===== config.mk =====
export PLATFORM = ihp-sg13g2
export DESIGN_NAME = hamming_mem_engine
export DESIGN_NICKNAME = d
export VERILOG_FILES = /design/src/rtl/hamming_mem_engine.sv
export SDC_FILE = /design/constraint.sdc
export NUM_CORES = 1
export LEC_CHECK = 0
export ABC_CLOCK_PERIOD_IN_PS = 3100
export BUFFER_PORTS_ARGS = -buffer_cell sg13g2_buf_2
export CORE_ASPECT_RATIO = 2
export CORE_MARGIN = 20
export CORE_UTILIZATION = 35
export DETAILED_ROUTE_END_ITERATION = 16
export HOLD_SLACK_MARGIN = 0.12
export PLACE_DENSITY = 0.52
export SLEW_MARGIN = 10
export SYNTH_ARGS = -nofsm -noshare
export SYNTH_HDL_FRONTEND = slang
export SYNTH_SLANG_ARGS = --single-unit

===== constraint.sdc =====
create_clock -name clk_i -period 3.1 [get_ports clk_i]
set_input_delay 0.155 -clock clk_i [delete_from_list [all_inputs] [get_ports clk_i]]
set_output_delay 0.155 -clock clk_i [all_outputs]
set_load 0.05 [all_outputs]

===== src/rtl/hamming_mem_engine.sv =====
// SECDED (16,11) Hamming engine that walks a block of messages in data memory.
// Each message is read as two bytes, encoded or decoded, and written back as two bytes.
// Handshake: start_i is a one-cycle request taken only in IDLE or DONE; busy_o is high
// from the accepting edge until DONE; done_o then holds until the next accepted start.
module hamming_mem_engine #(
    parameter int NUM_MSG  = 15,
    parameter int SRC_BASE = 0,
    parameter int DST_BASE = 30,
    parameter int AW       = 8
) (
    input  logic          clk_i,
    input  logic          reset_i,
    input  logic          start_i,
    input  logic          mode_i,
    output logic [AW-1:0] mem_addr_o,
    input  logic [7:0]    mem_rd_data_i,
    output logic          mem_wr_en_o,
    output logic [7:0]    mem_wr_data_o,
    output logic          busy_o,
    output logic          done_o,
    output logic [7:0]    err1_cnt_o,
    output logic [7:0]    err2_cnt_o,
    output logic [2:0]    state_o
);

    localparam int IW = (NUM_MSG > 1) ? $clog2(NUM_MSG) : 1;

    typedef enum logic [2:0] {
        S_IDLE, S_RD_LO, S_RD_HI, S_WR_LO, S_WR_HI, S_DONE
    } state_t;

    state_t        state_q, state_d;
    logic [IW-1:0] idx_q, idx_d;
    logic          mode_q, mode_d;
    logic [7:0]    lo_q, lo_d, hi_q, hi_d;
    logic [7:0]    err1_q, err1_d, err2_q, err2_d;

    logic [AW-1:0] src_lo, dst_lo;
    logic [10:0]   enc_d;
    logic [15:0]   enc_base, enc_w;
    logic          p1, p2, p4, p8;
    logic [15:0]   dec_w, dec_wc;
    logic [3:0]    dec_s;
    logic          dec_p;
    logic [1:0]    dec_f;
    logic [10:0]   dec_data;
    logic [7:0]    res_lo, res_hi;

    assign src_lo  = AW'(SRC_BASE) + AW'({idx_q, 1'b0});
    assign dst_lo  = AW'(DST_BASE) + AW'({idx_q, 1'b0});
    assign state_o = state_q;

    // Encoder: place data bits, then fill parity positions so every syndrome bit is zero.
    always_comb begin
        enc_d    = {hi_q[2:0], lo_q};
        enc_base = {enc_d[10:4], 1'b0, enc_d[3:1], 1'b0, enc_d[0], 3'b000};
        p1       = ^(enc_base & 16'hAAAA);
        p2       = ^(enc_base & 16'hCCCC);
        p4       = ^(enc_base & 16'hF0F0);
        p8       = ^(enc_base & 16'hFF00);
        enc_w    = enc_base | {7'b0, p8, 3'b0, p4, 1'b0, p2, p1, 1'b0};
        enc_w[0] = ^enc_w[15:1];
    end

    // Decoder: syndrome bit b is the parity of all positions whose index has bit b set.
    always_comb begin
        dec_w  = {hi_q, lo_q};
        dec_s  = {^(dec_w & 16'hFF00), ^(dec_w & 16'hF0F0),
                  ^(dec_w & 16'hCCCC), ^(dec_w & 16'hAAAA)};
        dec_p  = ^dec_w;
        dec_wc = dec_w;
        dec_f  = 2'b00;
        if (dec_p) begin
            dec_wc = dec_w ^ (16'd1 << dec_s);
            dec_f  = 2'b01;
        end else if (dec_s != 4'd0) begin
            dec_f  = 2'b10;
        end
        dec_data = {dec_wc[15:9], dec_wc[7:5], dec_wc[3]};
    end

    // Result bytes for the latched mode, always taken from the captured source bytes.
    always_comb begin
        if (mode_q) begin
            res_lo = dec_data[7:0];
            res_hi = {dec_f, 3'b000, dec_data[10:8]};
        end else begin
            res_lo = enc_w[7:0];
            res_hi = enc_w[15:8];
        end
    end

    // State, index, mode, captured bytes and error counters.
    always_ff @(posedge clk_i) begin
        if (reset_i) begin
            state_q <= S_IDLE;
            idx_q   <= '0;
            mode_q  <= 1'b0;
            lo_q    <= '0;
            hi_q    <= '0;
            err1_q  <= '0;
            err2_q  <= '0;
        end else begin
            state_q <= state_d;
            idx_q   <= idx_d;
            mode_q  <= mode_d;
            lo_q    <= lo_d;
            hi_q    <= hi_d;
            err1_q  <= err1_d;
            err2_q  <= err2_d;
        end
    end

    // Next-state sequencing and per-state memory port outputs.
    always_comb begin
        state_d       = state_q;
        idx_d         = idx_q;
        mode_d        = mode_q;
        lo_d          = lo_q;
        hi_d          = hi_q;
        err1_d        = err1_q;
        err2_d        = err2_q;
        mem_addr_o    = '0;
        mem_wr_en_o   = 1'b0;
        mem_wr_data_o = 8'h00;
        busy_o        = 1'b0;
        done_o        = 1'b0;
        case (state_q)
            S_IDLE, S_DONE: begin
                done_o = (state_q == S_DONE);
                if (start_i) begin
                    state_d = S_RD_LO;
                    idx_d   = '0;
                    mode_d  = mode_i;
                    err1_d  = '0;
                    err2_d  = '0;
                end
            end
            S_RD_LO: begin
                busy_o     = 1'b1;
                mem_addr_o = src_lo;
                lo_d       = mem_rd_data_i;
                state_d    = S_RD_HI;
            end
            S_RD_HI: begin
                busy_o     = 1'b1;
                mem_addr_o = src_lo + AW'(1);
                hi_d       = mem_rd_data_i;
                state_d    = S_WR_LO;
            end
            S_WR_LO: begin
                busy_o        = 1'b1;
                mem_addr_o    = dst_lo;
                mem_wr_en_o   = 1'b1;
                mem_wr_data_o = res_lo;
                if (mode_q && dec_f == 2'b01 && err1_q != 8'hFF) err1_d = err1_q + 8'd1;
                if (mode_q && dec_f == 2'b10 && err2_q != 8'hFF) err2_d = err2_q + 8'd1;
                state_d       = S_WR_HI;
            end
            S_WR_HI: begin
                busy_o        = 1'b1;
                mem_addr_o    = dst_lo + AW'(1);
                mem_wr_en_o   = 1'b1;
                mem_wr_data_o = res_hi;
                if (idx_q == IW'(NUM_MSG - 1)) begin
                    state_d = S_DONE;
                end else begin
                    idx_d   = idx_q + IW'(1);
                    state_d = S_RD_LO;
                end
            end
            default: state_d = S_IDLE;
        endcase
        // A reset in a write cycle must not let that final byte land.
        if (reset_i) mem_wr_en_o = 1'b0;
    end

    assign err1_cnt_o = err1_q;
    assign err2_cnt_o = err2_q;

endmodule


==> qor.txt, run 1 <==
Post-DP HPWL - 11.6 mm
Chip Width - 132 um
Placer Congestion - 0.558
Least-Margin Pin Slew - 0.394 ns
Minimum clock period - 2.21 ns
Worst min path class - in -> reg
Vias/cell - 6.29
Final instance area - 0.00664 sq mm
Power per Cell Area - 212 mW/mm^2
Crit Path Max Fanout - 8
Critical Path AT - 2.06 ns
Clk sink count - 40
Yosys top cell area share - 33.0%
Worst rel slew slack - 84.3%
Final setup TNS - 0 ns
CP required - 2.94 ns
Layout overhead on the synthesized area - 11.7%
Count leader, synth - nand2_1
Total gr overflow - 0
Primary FF master, synth - dfrbpq_1
Slew Limit Fails - 0
H-Tree Depth - 3
Leak pwr - 640 nW
Area after DPL - 0.00642 sq mm
RSZ-0062 raised after global routing - false
Register area share after synthesis - 33.0%
Die Y-Extent - 224 um
Hold_buf cts - 0
#FFs+latches synth - 40
Core Region - 0.0166 sq mm
Worst Setup Start Kind - flip-flop
Finish-stage setup viols - 0
Tap Cells - 0
IO Port Bufs - 47
Row cnt - 48
Syn Area/Cell - 13.4 sq um
Antenna violations before repair - 0
Final std cells w/o fill - 523
Root Buffer - buf_8
Clock skew - 0.00370 ns
Total of max-cap violations - 0
Synthesis Warnings - 1
Antenna Diode Count - 0
CP max stage cell - xor2_1
1st-iter DRT viols - 150
Fin. Hold Viols - 0
Synth cell types - 28
Tot GR Track Use - 6.67%
TritonCTS buffer count - 9
Max IR drop VDD - 1610 uV
Final Cycle Share - 71.4%
Yosys top cell by area - dfrbpq_1
Highest Clock Rate - 0.452 GHz
Max-fanout violation count - 0
CP Capture Type - primary output
DRT Pass-1 Iters - 4
Post-cts sizing count - 0
Cells after synthesis - 444
Post-DRT Antenna Nets - 0
Largest net degree at the start of global routing - 9
Status - finished clean
Routed length per instance - 26.9 um
CTS clk-pin slew, worst paths - 0.03 ns
Detailed-route via count - 3,289
CTS max path bufs - 2
I/O Pins - 50
Detailed Route WL - 14.1 mm
Area contributors post-synth - dfrbpq_1 (33%), xnor2_1 (10%), nand2_1 (6.6%)
CP cell instances - xnor2_1 -> xor2_1 -> xnor2_1 -> a221oi_1 -> nand2b_1 -> a21oi_1 -> o21ai_1 -> buf_2
Type of the worst setup path - reg -> out
Vias in the first global route - 3,149
Critical path's most frequent cell - xnor2_1
Final net count - 537
Worst skew pair latency - 0.18 ns
Die footprint - 0.0296 sq mm
First-pass GRT wire length - 21.5 mm
Synthesized cell area - 0.00594 sq mm
# placed instances - 514
Slowest Stage Delay on Critical Path - 0.35 ns
Post-CTS Setup Inserts - 0
Share of cells above drive strength 1 - 10.7%
Fillers - 1,112
CTS tree - done
Starting Density - 35.7%
Top cells by instance count after synthesis - nand2_1 (54), xnor2_1 (41), dfrbpq_1 (40)
# DRC - 0
cell type report:
cell class / count / area [sq um] / share of cell area, %
Timing Repair Buffer: 70 / 593 / 8.94
Clock buffer: 9 / 212 / 3.20
Tie cell: 42 / 305 / 4.59
Inverter: 13 / 70.8 / 1.07
Multi-Input combinational cell: 349 / 3500 / 52.7
Sequential cell: 40 / 1960 / 29.5
sequential cells by signal, indices dropped and copies added (netlist names):
register	cells
err1_cnt_o	8
idx_q	4
mode_q	1
state_o	3
hi_q	8
err2_cnt_o	8
lo_q	8
worst max-delay path, delay by kind of cell (launching register included):
family	cells	cell delay (ns)
AND/OR/NAND/NOR	1	0.27
AO/OA/AOI/OAI	3	0.41
XOR/XNOR	3	0.78
buffers and inverters	1	0.15
flip-flops	1	0.26
per-stage QoR:
stage | hold WS (ns) | setup WS (ns) | util [%] | power, mW
2_1_floorplan | 0.261 | 1.39 | - | 0.988
3_3_place_gp | 0.292 | 1.11 | 38.6 | 1.05
3_5_place_dp | 0.292 | 1.07 | 38.6 | 1.06
4_1_cts | 0.142 | 0.885 | 39.9 | 1.41
5_1_grt | 0.135 | 0.689 | 39.9 | 1.47
6_report | 0.159 | 0.887 | 39.9 | 1.41
layout by cell type (no fill, tap or decap), drive strengths merged, types with 3 or more instances in the layout:
cell type / netlist / layout
a21oi: 37 / 37
a22oi: 27 / 27
and2: 10 / 10
buf: 40 / 79
dfrbpq: 40 / 40
inv: 13 / 13
nand2: 54 / 54
nand2b: 6 / 6
nand3: 30 / 30
nand3b: 3 / 3
nand4: 15 / 15
nor2: 29 / 29
nor2b: 14 / 14
nor3: 14 / 14
nor4: 4 / 4
o21ai: 30 / 30
or2: 4 / 4
tiehi: 1 / 40
xnor2: 41 / 41
xor2: 24 / 24
metal layers:
layer,vias to the layer above,wire length (um),global-route usage [%],part of all wire (%)
Metal3,106,5100,8.36,36
Metal5,-,32,0,0.23
Metal1,1664,-,-,-
Metal4,9,936,1.11,6.6
Metal2,1510,8010,18.6,57
cells by family after synthesis:
logic type             after synthesis  share of synthesized area [%]
flip-flops                          40                           33.0
AO/OA/AOI/OAI                       97                           15.9
XOR/XNOR                            65                           15.9
AND/OR/NAND/NOR                    187                           27.1
buffers and inverters               53                           7.94
other                                2                          0.244
final timing paths:
kind                               from                          to  slack, ns  cells past startpoint
max                hi_q[2]$_SDFFE_PP0P_            mem_wr_data_o[7]       0.89                      8
min                    mem_rd_data_i[4]        hi_q[4]$_SDFFE_PP0P_       0.16                      3
max reg2reg        hi_q[2]$_SDFFE_PP0P_  err2_cnt_o[2]$_SDFFE_PP0P_       1.05                      7
min reg2reg  err1_cnt_o[7]$_SDFFE_PP0P_  err1_cnt_o[7]$_SDFFE_PP0P_       0.30                      2
report_power, final:
part | switching [mW] | internal, mW
registers | 0.0161 | 0.719
logic | 0.220 | 0.100
clock network | 0.138 | 0.213
total | 0.375 | 1.03
Note: power is estimated with default switching activity, not from simulation.
==> run 2, diff against run 1 <==
- ABC_CLOCK_PERIOD_IN_PS: 3100 -> 2000
- PLACE_DENSITY: 0.52 -> 0.54
- clock period: 3.1 -> 2 ns (I/O delays scaled with it)
==> run 2 against run 1 <==
The flow now finishes with violations (negative setup slack). Non-clock buffer count grew 63. Critical path depth rose by 2. Setup slack got worse by 0.90 ns. Register-to-register slack worse by 0.90 ns. Sequential share of layout area down 2.4 points. Hold slack better by 0.036 ns. First-iteration DRC count is 80% higher. Clock skew increased by 0.00059 ns. Die area stayed put. Largest power group unchanged. Highest routed layer unchanged.
==> qor.txt, run 2 (synthesis results as in run 1) <==
Clk pwr share - 24.0% (-1.0 points)
# DRC - 0 (unchanged)
IO Port Bufs - 47 (unchanged)
Least-Margin Pin Slew - 0.389 ns (-0.00574 ns)
Failing checks - negative setup slack
Final setup TNS - -0.0118 ns (-0.0118 ns)
Area after DPL - 0.00653 sq mm (+1.6%)
Layout overhead on the synthesized area - 21.8%
Sequential Area - 0.00197 sq mm (+0.28%)
Worst rel slew slack - 84.5% (+0.23 points)
CTS clk-pin slew, worst paths - 0.03 ns (about the same)
I/O Pins - 50 (unchanged)
Post-Place Worst Slack - 0.102 ns (-0.971 ns)
Antenna violations before repair - 0 (unchanged)
CP Capture Type - primary output
CP required - 1.90 ns (-1.04 ns)
# placed instances - 528 (+2.7%)
Most frequent cells in the layout - buf_1 (62), buf_2 (57), nand2_1 (54)
Routed length per instance - 24.8 um (-8.1%)
P_int - 1.67 mW (+62%)
Root Buffer - buf_8
Slew Limit Fails - 0 (unchanged)
Hold WS - 0.194 ns (+0.0356 ns)
Sequential share of power - 49.7% (-2.5 points)
Die Y-Extent - 224 um (unchanged)
Antenna Diode Count - 0 (unchanged)
Detailed-route via count - 3,508 (+6.7%)
Total of max-cap violations - 0 (unchanged)
Net switching power - 0.609 mW (+63%)
Worst min path class - in -> reg
Grt Metal3 use - 8.16% (-0.20 points)
CTS tree - done
Fillers - 1,105 (-0.63%)
Type of the worst setup path - reg -> out
Vias/cell - 5.99 (-4.8%)
Critical Path AT - 1.91 ns (-0.15 ns)
Largest net degree at the start of global routing - 9 (unchanged)
Final std cells w/o fill - 586 (+12%)
Worst Setup Start Kind - flip-flop
H-Tree Depth - 3 (unchanged)
Post-layout worst setup margin - -0.0118 ns (-0.899 ns)
1st-iter DRT viols - 270 (+80%)
Core Region - 0.0166 sq mm (unchanged)
Final core utilization - 43.5% (+3.6 points)
Highest Clock Rate - 0.497 GHz
Multi-input logic area - 0.00350 sq mm (unchanged)
Clock skew - 0.00430 ns (+0.000595 ns)
Final net count - 600 (+12%)
Max-fanout violation count - 0 (unchanged)
DRT Pass-1 Iters - 4 (unchanged)
TritonCTS buffer count - 9 (unchanged)
First-pass GRT wire length - 21.4 mm (-0.44%)
Post-DRT Antenna Nets - 0 (unchanged)
Finish-stage setup viols - 1 (+1)
Tap Cells - 0 (unchanged)
Metal4 Usage GRT - 1.30% (+0.19 points)
Post-DP HPWL - 11.3 mm (-2.4%)
Die footprint - 0.0296 sq mm (unchanged)
Metal2 GRT Util - 18.4% (-0.22 points)
Detailed Route WL - 14.5 mm (+3.0%)
Commonest non-fill, non-tap cell in the layout - buf_1
GR peak layer - Metal2
Final Cycle Share - 101%
Starting Density - 35.7% (unchanged)
Worst skew pair latency - 0.18 ns (about the same)
Status - complete, but fails checks
Final instance area - 0.00724 sq mm (+9.0%)
Placer Congestion - 0.579 (+3.8%)
Total gr overflow - 0 (unchanged)
Sw Share - 26.7% (+0.060 points)
CTS max path bufs - 2 (unchanged)
Minimum clock period - 2.01 ns
Crit Path Max Fanout - 5 (-3)
Combinational share of power - 26.3% (+3.5 points)
Clk sink count - 40 (unchanged)
Leak pwr - 605 nW (-5.4%)
Tot Pwr - 2.29 mW (+62%)
Power per Cell Area - 316 mW/mm^2 (+49%)
Share of cells above drive strength 1 - 12.6% (+1.9 points)
Tot GR Track Use - 6.60% (-0.065 points)
Fin. Hold Viols - 0 (unchanged)
Row cnt - 48 (unchanged)
Max IR drop VDD - 3360 uV (+110%)
Chip Width - 132 um (unchanged)
Vias in the first global route - 3,223 (+2.3%)
## run 2: cell count changes in the layout (fill, tap and decap cells not counted)
| cell | delta |
|---|---|
| buf_1 | +39 |
| dlygate4sd3_1 | +9 |
| buf_2 | +10 |
| buf_4 | +5 |
| dfrbpq_2 | +3 |
| dfrbpq_1 | -3 |
## run 2: routing by layer
metal,up-vias,routed length (um),share of wire [%]
Metal1,1798,-,-
Metal2,1547,7590,52
Metal3,161,5230,36
Metal4,2,1680,12
Metal5,-,2,0.014
## run 2: repair_timing
item	in CTS	in global routing
setup buffers	8	32
hold endpoints to repair	17	0
pin swaps	3	20
hold buffers	9	0
setup endpoints to repair	4	9
resized for setup	0	8
gates cloned	0	0
## run 2: power groups by stage
stage / registers (mW) / clock network, mW / logic (mW)
finish: 1.14 / 0.548 / 0.601
global route: 1.14 / 0.597 / 0.649
CTS: 1.13 / 0.566 / 0.530
detailed placement: 1.14 / 0 / 0.500
global placement: 1.14 / 0 / 0.500
floorplan: 1.14 / 0 / 0.392
## run 2: final timing paths
| path | startpoint | endpoint | slack [ns] | cells past startpoint |
|---|---|---|---|---|
| worst max-delay path | lo_q[2]$_SDFFE_PP0P_ | mem_wr_data_o[1] | -0.01 | 10 |
| worst min-delay path | reset_i | err2_cnt_o[5]$_SDFFE_PP0P_ | 0.19 | 4 |
| worst max register to register | hi_q[6]$_SDFFE_PP0P_ | err2_cnt_o[2]$_SDFFE_PP0P_ | 0.15 | 9 |
| worst min register to register | err1_cnt_o[7]$_SDFFE_PP0P_ | err1_cnt_o[7]$_SDFFE_PP0P_ | 0.31 | 2 |
## run 2: cell type report
type	count	share of cell area (%)
multi-input cells	349	48.3
tie cells	42	4.21
flip-flops and latches	40	27.2
inverters	13	0.978
repair buffers	133	16.4
clock buffers	9	2.93
## run 2: critical path: stages (launching register included)
cell	delay [ns]
dfrbpq_1	0.25
xnor2_1	0.20
xor2_1	0.25
buf_1	0.14
nand4_1	0.12
buf_2	0.11
a22oi_1	0.11
xor2_1	0.18
a22oi_1	0.11
o21ai_1	0.09
buf_4	0.18
==> run 3, diff against run 2 <==
- PLACE_DENSITY: 0.54 -> not set
==> run 3 against run 2 <==
The flow now finishes without violations. Design area decreased by 1.3%. Setup slack improved by 0.094 ns. Sequential power about the same. Critical path depth decreased by 1. Register-to-register slack got worse by 0.03 ns. Clock-buffer cell count unchanged. Largest power group unchanged. Fmax increased by 4.9%.
==> qor.txt, run 3 (synthesis results as in run 1) <==
Status - finished clean
Worst min path class - in -> reg
Clk pwr share - 24.2% (+0.2 points)
CP required - 1.90 ns (about the same)
Leak pwr - 615 nW (+1.6%)
Row cnt - 48 (unchanged)
Hold Path Stages - 4 (unchanged)
Setup crit start - hi_q[4]$_SDFFE_PP0P_
Root Buffer - buf_8
Chip Width - 132 um (unchanged)
1st-iter DRT viols - 272 (+0.74%)
Metal3 wire length - 5.00 mm (-4.4%)
Sw Share - 26.7% (+0.038 points)
Worst skew pair latency - 0.18 ns (about the same)
Die Y-Extent - 224 um (unchanged)
# DRC - 0 (unchanged)
I/O Pins - 50 (unchanged)
Vias/cell - 6.05 (+1.1%)
Detailed-route via count - 3,467 (-1.2%)
Combinational share of power - 25.8% (-0.5 points)
Total gr overflow - 0 (unchanged)
Detailed Route WL - 14.1 mm (-2.7%)
Critical Path AT - 1.82 ns (-0.09 ns)
Tot GR Track Use - 6.57% (-0.034 points)
Layout overhead on the synthesized area - 20.2%
Antenna Diode Count - 0 (unchanged)
DR WL Metal4 - 1.61 mm (-4.2%)
Tap Cells - 0 (unchanged)
CTS max path bufs - 2 (unchanged)
Fin. Hold Viols - 0 (unchanged)
Commonest non-fill, non-tap cell in the layout - buf_2
Final Cycle Share - 95.9% (-4.7 points)
Fillers - 1,078 (-2.4%)
P_int - 1.67 mW (-0.56%)
Type of the worst setup path - reg -> out
Total of max-cap violations - 0 (unchanged)
Vias in the first global route - 3,326 (+3.2%)
IO Port Bufs - 47 (unchanged)
Crit Path Max Fanout - 4 (-1)
Placer Congestion - 0.621 (+7.2%)
FF-to-FF Start - lo_q[2]$_SDFFE_PP0P_
Final net count - 587 (-2.2%)
FF-to-FF End - err2_cnt_o[2]$_SDFFE_PP0P_
Post-DRT Antenna Nets - 0 (unchanged)
Share of cells above drive strength 1 - 12.7% (+0.11 points)
Worst Setup Start Kind - flip-flop
Post-DP HPWL - 11.3 mm (-0.45%)
Minimum clock period - 1.92 ns (-0.0943 ns)
TritonCTS buffer count - 9 (unchanged)
CTS clk-pin slew, worst paths - 0.03 ns (about the same)
Worst reg2reg path depth - 11 (+2)
First-pass GRT wire length - 21.5 mm (+0.64%)
Worst rel slew slack - 83.2% (-1.3 points)
Clock skew - 0.00287 ns (-0.00142 ns)
Finish-stage setup viols - 0 (-1)
Clk sink count - 40 (unchanged)
Core Region - 0.0166 sq mm (unchanged)
H-Tree Depth - 3 (unchanged)
Antenna violations before repair - 0 (unchanged)
Most frequent cells in the layout - buf_2 (57), nand2_1 (54), buf_1 (50)
Max IR drop VDD - 7630 uV (+130%)
Hold EP - err1_cnt_o[6]$_SDFFE_PP0P_
Routed length per instance - 24.6 um (-0.45%)
DRT Pass-1 Iters - 5 (+1)
Net switching power - 0.607 mW (-0.37%)
Power per Cell Area - 318 mW/mm^2 (+0.78%)
Largest net degree at the start of global routing - 9 (unchanged)
R2R setup slack - 0.12 ns (-0.03 ns)
Hold path start - reset_i
Hold WS - 0.193 ns (-0.00108 ns)
CP Capture Type - primary output
Highest Clock Rate - 0.521 GHz (+4.9%)
Slew Limit Fails - 0 (unchanged)
Least-Margin Pin Slew - 0.421 ns (+0.0324 ns)
Starting Density - 35.7% (unchanged)
CTS tree - done
Max-fanout violation count - 0 (unchanged)
Metal2 WL - 7.49 mm (-1.4%)
Sequential share of power - 50.0% (+0.3 points)
Tot Pwr - 2.27 mW (-0.51%)
Die footprint - 0.0296 sq mm (unchanged)
-- run 3: cell types whose count changed in the layout (fill, tap and decap cells not counted) --
| cell | change |
|---|---|
| buf_4 | -2 |
| buf_1 | -12 |
| buf_8 | +1 |
-- run 3: worst max-delay path, stage by stage, from the launching register on --
cell	delay, ns
dfrbpq_1	0.25
xor2_1	0.20
xor2_1	0.23
buf_1	0.19
nand4_1	0.14
a221oi_1	0.22
nand2b_1	0.13
a21oi_1	0.07
o21ai_1	0.05
buf_2	0.17
-- run 3: cell type report --
cell class,instances,area (sq um),area share [%]
Multi-Input combinational cell,349,3500,48.9
Sequential cell,40,1970,27.5
Timing Repair Buffer,120,1090,15.3
Tie cell,42,305,4.27
Clock buffer,9,212,2.97
Inverter,13,70.8,0.991
-- run 3: per-stage QoR --
stage	utilization [%]	worst slack, ns	cells	TNS (ns)	instance area [sq um]
after floorplan	-	0.345	484	0	6230
after global placement	39.1	0.181	525	0	6510
after detailed placement	39.1	0.129	525	0	6510
after CTS	41.6	0.00108	550	0	6920
after global routing	42.9	-0.0328	573	-0.150	7140
final	42.9	0.0824	573	0	7140
-- run 3: per-layer routing --
metal   part of all wire (%)  track usage [%]  vias up
Metal5                  0.19                0        -
Metal4                    11             1.55       12
Metal3                    35             8.17      158
Metal2                    53             18.0     1527
Metal1                     -                -     1770
-- run 3: repair_timing --
item,CTS,global route
endpoints found under the setup margin,6,14
hold endpoints to repair,17,0
hold buffers,9,0
resized for setup,0,7
setup buffers,7,23
cloned,0,0
pin swaps,5,15
-- run 3: how the worst max path moves through the flow --
stage	endpoint	slack (ns)	cells past startpoint
after floorplan	mem_wr_data_o[2]	0.34	8
after global placement	mem_wr_data_o[3]	0.18	9
after detailed placement	err2_cnt_o[2]$_SDFFE_PP0P_	0.13	8
after CTS	mem_wr_data_o[5]	0.001	10
after global routing	mem_wr_data_o[3]	-0.03	9
final	mem_wr_data_o[7]	0.08	9
-- run 3: power groups by stage --
stage | sequential [mW] | combinational, mW | clock, mW
2_1_floorplan | 1.14 | 0.392 | 0
3_3_place_gp | 1.14 | 0.489 | 0
3_5_place_dp | 1.14 | 0.499 | 0
4_1_cts | 1.13 | 0.524 | 0.568
5_1_grt | 1.14 | 0.638 | 0.594
6_report | 1.14 | 0.587 | 0.550
